[src/rtl/sketch_counter_dump.sv]
// sketch_counter_dump
// Array of saturating sketch counters fed by the measurement front end.
// On a Dump_Start pulse the whole array is streamed out, one element per
// clock in index order, and each element is cleared as it is read so the
// next measurement epoch starts from zero without a separate clear pass.
// Parameter constraints: NUM_COUNTER >= 2 and 2**IDX_W >= NUM_COUNTER.

module sketch_counter_dump #(
   parameter int NUM_COUNTER = 10,
   parameter int WIDTH       = 32,
   parameter int IDX_W       = 4
) (
   input  logic             Clk,
   input  logic             Reset,
   input  logic             Inc_Valid,
   input  logic [IDX_W-1:0] Inc_Index,
   input  logic [WIDTH-1:0] Inc_Value,
   input  logic             Dump_Start,
   output logic [WIDTH-1:0] Counter,
   output logic             Counter_Valid,
   output logic             Frame_Last,
   output logic             Busy,
   output logic             Inc_Dropped
);

   typedef enum logic [0:0] {
      ST_IDLE = 1'b0,
      ST_DUMP = 1'b1
   } state_t;

   // Range limit widened by one bit so the compare also works when the
   // array fills the whole index space.
   localparam logic [IDX_W:0]   NUM_COUNTER_EXT = (IDX_W+1)'(NUM_COUNTER);
   localparam logic [IDX_W-1:0] LAST_IDX        = IDX_W'(NUM_COUNTER - 1);
   localparam logic [WIDTH-1:0] CNT_MAX         = {WIDTH{1'b1}};

   // Add at WIDTH+1 bits and clamp to the all-ones value instead of wrapping.
   function automatic logic [WIDTH-1:0] sat_add(
      input logic [WIDTH-1:0] a,
      input logic [WIDTH-1:0] b
   );
      logic [WIDTH:0] sum;
      sum = {1'b0, a} + {1'b0, b};
      if (sum[WIDTH]) begin
         sat_add = CNT_MAX;
      end else begin
         sat_add = sum[WIDTH-1:0];
      end
   endfunction

   // ------------------------------------------------------------------
   // State
   // ------------------------------------------------------------------
   state_t           state_r;
   state_t           state_next_s;
   logic [IDX_W-1:0] ptr_r;
   logic [IDX_W-1:0] ptr_next_s;
   logic [WIDTH-1:0] cnt_r      [NUM_COUNTER];
   logic [WIDTH-1:0] cnt_next_s [NUM_COUNTER];

   // ------------------------------------------------------------------
   // Combinational control
   // ------------------------------------------------------------------
   logic                   inc_in_range_s;
   logic                   inc_hit_s;
   logic                   read_en_s;
   logic [WIDTH-1:0]       read_val_s;
   logic [NUM_COUNTER-1:0] clr_sel_s;
   logic [NUM_COUNTER-1:0] inc_sel_s;

   logic [WIDTH-1:0]       counter_next_s;
   logic                   valid_next_s;
   logic                   last_next_s;
   logic                   busy_next_s;
   logic                   dropped_next_s;

   // Classify the incoming increment: accepted or dropped as out of range.
   always_comb begin
      inc_in_range_s = ({1'b0, Inc_Index} < NUM_COUNTER_EXT);
      inc_hit_s      = Inc_Valid & inc_in_range_s;
      dropped_next_s = Inc_Valid & ~inc_in_range_s;
   end

   // Select the element under the read pointer.
   always_comb begin
      read_val_s = '0;
      for (int i = 0; i < NUM_COUNTER; i++) begin
         read_val_s = (ptr_r == IDX_W'(i)) ? cnt_r[i] : read_val_s;
      end
   end

   // FSM next state, pointer advance and next values of the output stage.
   always_comb begin
      state_next_s   = state_r;
      ptr_next_s     = ptr_r;
      read_en_s      = 1'b0;
      counter_next_s = '0;
      valid_next_s   = 1'b0;
      last_next_s    = 1'b0;
      busy_next_s    = 1'b0;
      case (state_r)
         ST_IDLE: begin
            if (Dump_Start) begin
               state_next_s = ST_DUMP;
               ptr_next_s   = '0;
            end else begin
               state_next_s = ST_IDLE;
            end
         end
         ST_DUMP: begin
            // Dump_Start is deliberately not looked at here: a pulse during
            // a frame neither queues nor restarts it.
            read_en_s      = 1'b1;
            counter_next_s = read_val_s;
            valid_next_s   = 1'b1;
            busy_next_s    = 1'b1;
            if (ptr_r == LAST_IDX) begin
               last_next_s  = 1'b1;
               state_next_s = ST_IDLE;
               ptr_next_s   = '0;
            end else begin
               ptr_next_s   = ptr_r + {{(IDX_W-1){1'b0}}, 1'b1};
            end
         end
         default: begin
            state_next_s = ST_IDLE;
            ptr_next_s   = '0;
         end
      endcase
   end

   // Per-counter one-hot selects for the read-clear and the increment.
   always_comb begin
      clr_sel_s = '0;
      inc_sel_s = '0;
      for (int i = 0; i < NUM_COUNTER; i++) begin
         clr_sel_s[i] = read_en_s & (ptr_r == IDX_W'(i));
         inc_sel_s[i] = inc_hit_s & (Inc_Index == IDX_W'(i));
      end
   end

   // Next counter values: clear on read first, then apply the increment on
   // top. A same-cycle increment on the element being read therefore lands
   // on zero (new epoch) while the streamed value keeps the old contents.
   always_comb begin
      for (int i = 0; i < NUM_COUNTER; i++) begin
         cnt_next_s[i] = clr_sel_s[i] ? '0 : cnt_r[i];
         cnt_next_s[i] = inc_sel_s[i] ? sat_add(cnt_next_s[i], Inc_Value)
                                      : cnt_next_s[i];
      end
   end

   // ------------------------------------------------------------------
   // Registers
   // ------------------------------------------------------------------

   // FSM state and read pointer; reset aborts any frame in progress.
   always_ff @(posedge Clk) begin
      if (Reset) begin
         state_r <= ST_IDLE;
         ptr_r   <= '0;
      end else begin
         state_r <= state_next_s;
         ptr_r   <= ptr_next_s;
      end
   end

   // Counter array storage.
   always_ff @(posedge Clk) begin
      if (Reset) begin
         for (int i = 0; i < NUM_COUNTER; i++) begin
            cnt_r[i] <= '0;
         end
      end else begin
         for (int i = 0; i < NUM_COUNTER; i++) begin
            cnt_r[i] <= cnt_next_s[i];
         end
      end
   end

   // Output stage: streamed element (zero between frames), framing flags
   // and the drop pulse, all driven straight from flops.
   always_ff @(posedge Clk) begin
      if (Reset) begin
         Counter       <= '0;
         Counter_Valid <= 1'b0;
         Frame_Last    <= 1'b0;
         Busy          <= 1'b0;
         Inc_Dropped   <= 1'b0;
      end else begin
         Counter       <= counter_next_s;
         Counter_Valid <= valid_next_s;
         Frame_Last    <= last_next_s;
         Busy          <= busy_next_s;
         Inc_Dropped   <= dropped_next_s;
      end
   end

endmodule

[config.mk]
export PLATFORM = asap7
export DESIGN_NAME = sketch_counter_dump
export DESIGN_NICKNAME = d
export VERILOG_FILES = /design/src/rtl/sketch_counter_dump.sv
export SDC_FILE = /design/constraint.sdc
export NUM_CORES = 2
export LEC_CHECK = 0
export BUFFER_PORTS_ARGS = -buffer_cell BUFx2_ASAP7_75t_R
export CORE_ASPECT_RATIO = 0.8
export CORE_MARGIN = 1.2
export CORE_UTILIZATION = 40
export CORNER = TC
export DETAILED_ROUTE_END_ITERATION = 6
export PLACE_DENSITY = 0.6
export SLEW_MARGIN = 30
export SYNTH_ARGS = -nofsm -noshare
export SYNTH_HDL_FRONTEND = slang
export SYNTH_SLANG_ARGS = --single-unit
[constraint.sdc]
# times in ps, capacitances in fF
create_clock -name Clk -period 815 [get_ports Clk]
set_input_delay 163 -clock Clk [delete_from_list [all_inputs] [get_ports Clk]]
set_output_delay 163 -clock Clk [all_outputs]
set_load 3 [all_outputs]
==> results.json <==
{
  "critPathRequiredTime_ps": 898,
  "port_buffers": 75,
  "sequential_cell_area_um2": 105,
  "synth_top_area_share_pct": 14.3,
  "holdWs_ps": 83.0,
  "avgRoutedWirePerCell_um": 4.57,
  "fmax_ghz": 1.36,
  "ant_nets": 0,
  "power.internal_mw": 1.11,
  "multi_input_area_um2": 569,
  "synth-xor-area-share_pct": 12.9,
  "cts_root_buf": "BUFx16f",
  "insertedDiodeCount": 0,
  "clk_path_buf_depth": 3,
  "p_leak_nw": 709,
  "first_iter_violations": 1927,
  "synth.distinct_cells": 53,
  "slew_headroom_pct": 22.3,
  "synth_cells": 6195,
  "grt_start_max_net_pins": 98,
  "cts_tree": "done",
  "cts.sink_count": 360,
  "synthTopCellsByArea": "DFFHQNx1 (14%), XNOR2x2 (11%), AND2x2 (6.9%), AO21x1 (5.7%), OA211x2 (5.4%)",
  "num-fill-cells": 8840,
  "hpwl_mm": 21.7,
  "status": "finished clean",
  "drcViolationCount": 0,
  "dr.pass1.iters": 7,
  "synthesis.nets": 6245,
  "m2_length_mm": 9.61,
  "grt_pass1_wl_mm": 38.4,
  "p_clk_share_pct": 35.0,
  "vias": 66617,
  "crit_path_max_fanout": 97,
  "fin_util_pct": 40.8,
  "synth_most_common_cell": "AND2x2",
  "p_sw_share_pct": 33.6,
  "final.setup.tns_ps": 0,
  "ys_seq_area_share_pct": 14.3,
  "overflow": 0,
  "worstMarginPinSlew_ps": 249,
  "drv_cap": 0,
  "via_per_inst": 10.6,
  "grt_usage_pct": 15.8,
  "switching_power_mw": 0.564,
  "crit_type": "flip-flop to flip-flop",
  "die_area_um2": 2050,
  "period_share_pct": 90.2,
  "drive_above_1_share_pct": 43.4,
  "core_area_um2": 1820,
  "path_clk_slew_ps": 18,
  "period_minus_slack_ps": 736,
  "ir_worst_vdd_mv": 2.71,
  "grt_setup_unrepaired": "no",
  "ys_warn_count": 1,
  "ys.flop_type": "DFFHQNx1",
  "holdBufCountCts": 0,
  "yosysTopAreaCell": "DFFHQNx1",
  "synth_fa_ha_area_share_pct": 2.72,
  "finalMaxSlewViolations": 0,
  "row_count": 141,
  "clk_latency_ps": 101,
  "pwr-share-comb_pct": 31.5,
  "area_delta_synth_final_pct": 0.962,
  "cts_max_level": 1,
  "synthArstFlopShare_pct": 0,
  "hold_viol_final": 0,
  "io_pins": 76,
  "fin_worst_skew_ps": 12.9,
  "nNetsFinal": 5983,
  "wl_m3_mm": 12.3,
  "power_frac_seq_pct": 33.5,
  "cts_resized": 0,
  "end_kind": "flip-flop",
  "synth-seq-cells": 360,
  "min_path_type": "flip-flop to flip-flop",
  "syn_avg_cell_area_um2": 0.119,
  "synthSimpleGateAreaFrac_pct": 23.7,
  "numCtsBuffers": 25,
  "synth_comb_area_leader": "compound AO/OA/AOI/OAI gates",
  "synth_compound_area_share_pct": 38.1,
  "power_density_nw_per_um2": 2260,
  "yosys-top-cells-count": "AND2x2 (579), XNOR2x2 (518), BUFx2 (489), AO21x1 (484), INVx1 (460)",
  "dr_wl_m4_mm": 5.52,
  "die_h_um": 40.8,
  "start_util_pct": 40.4,
  "dp_cells": 6257,
  "worst_ep_arrival_time_ps": 818,
  "start_kind": "flip-flop",
  "pre_cts_slack_ps": 115,
  "syn_area_um2": 737,
  "place.gp.congestion": 0.726,
  "fin_cells": 6305,
  "wl_mm": 28.8,
  "grt_pass1_vias": 52961,
  "layout_setup_ws_ps": 79.5,
  "cts_setup_buffers": 0,
  "finalSetupViolations": 0,
  "die_x_um": 50.4
}
[layout make-up]
| type | count | share of cell area (%) |
|---|---|---|
| inverter | 463 | 2.74 |
| timing repair buffer | 261 | 3.36 |
| multi-input combinational | 4822 | 76.6 |
| tap | 353 | 1.38 |
| sequential | 360 | 14.1 |
| clock inverter | 9 | 0.173 |
| clock buffer | 37 | 1.65 |
[power groups by stage]
stage               combinational, mW  clock (mW)  sequential (mW)
detailed placement              0.516           0            0.579
finish                          0.529       0.587            0.562
global placement                0.513           0            0.580
floorplan                       0.439           0            0.571
global route                    0.539       0.599            0.561
CTS                             0.518       0.583            0.562
[kinds of logic (layout without fill, tap and decap cells)]
family	count (synthesis)	after routing
DFF	360	360
buffers and inverters	1013	770
AOI/OAI and AO/OA	2184	2184
adders and majority gates	147	147
and+or+nand+nor	1900	1900
xor gates and xnor gates	591	591
[sequential cells by signal, summed over array words and instances (netlist names)]
| register | cells |
|---|---|
| Counter | 32 |
| ptr_r | 4 |
| Inc_Dropped | 1 |
| cnt_r | 320 |
| Busy | 1 |
| Frame_Last | 1 |
| state_r | 1 |
[layout by cell type (no fill, tap or decap), types with 136 or more instances in the layout]
master,synthesis,final
DFFHQNx1,360,356
AND2x2,579,579
AO21x1,484,484
BUFx3,49,149
AOI221x1,146,146
NOR2x1,167,167
OAI22x1,136,136
OA21x2,332,332
MAJx2,137,137
OA211x2,344,344
XNOR2x2,518,518
INVx1,460,459
OR3x1,158,158
NAND2x1,280,280
AO221x1,190,190
AND3x1,297,297
[path summary, 6_finish.rpt]
path / startpoint / to / slack [ps] / cells past startpoint
worst max-delay path: state_r$_SDFF_PP0_ / cnt_r[9][0]$_SDFF_PP0_ / 79 / 12
worst min-delay path: cnt_r[8][1]$_SDFF_PP0_ / cnt_r[8][1]$_SDFF_PP0_ / 83 / 2
worst max register to register: state_r$_SDFF_PP0_ / cnt_r[9][0]$_SDFF_PP0_ / 79 / 12
worst min register to register: cnt_r[8][1]$_SDFF_PP0_ / cnt_r[8][1]$_SDFF_PP0_ / 83 / 2
[critical path, stage by stage (launching register included)]
cell	delay, ps
DFFHQNx2	84
BUFx3	45
OR2x2	41
OR4x1	54
BUFx10	38
OA211x2	97
OR3x1	31
AND3x1	22
AO21x1	29
AO21x1	39
NAND2x1	94
OAI21x1	26
OA211x2	43
[stage by stage]
step	total power, mW	instance area (um2)
floorplan	1.01	737
global placement	1.09	729
detailed placement	1.10	729
CTS	1.66	743
global route	1.70	744
finish	1.68	744
[metal layers]
metal / vias up / track usage [%] / share of wire [%]
M7: - / 0.188 / 0.13
M6: 8 / 0.442 / 0.43
M3: 6770 / 28.6 / 43
M5: 52 / 4.05 / 4.4
M4: 733 / 9.67 / 19
M1: 22225 / - / -
M2: 36829 / 35.3 / 33
Power figures use the tool's default switching activity.
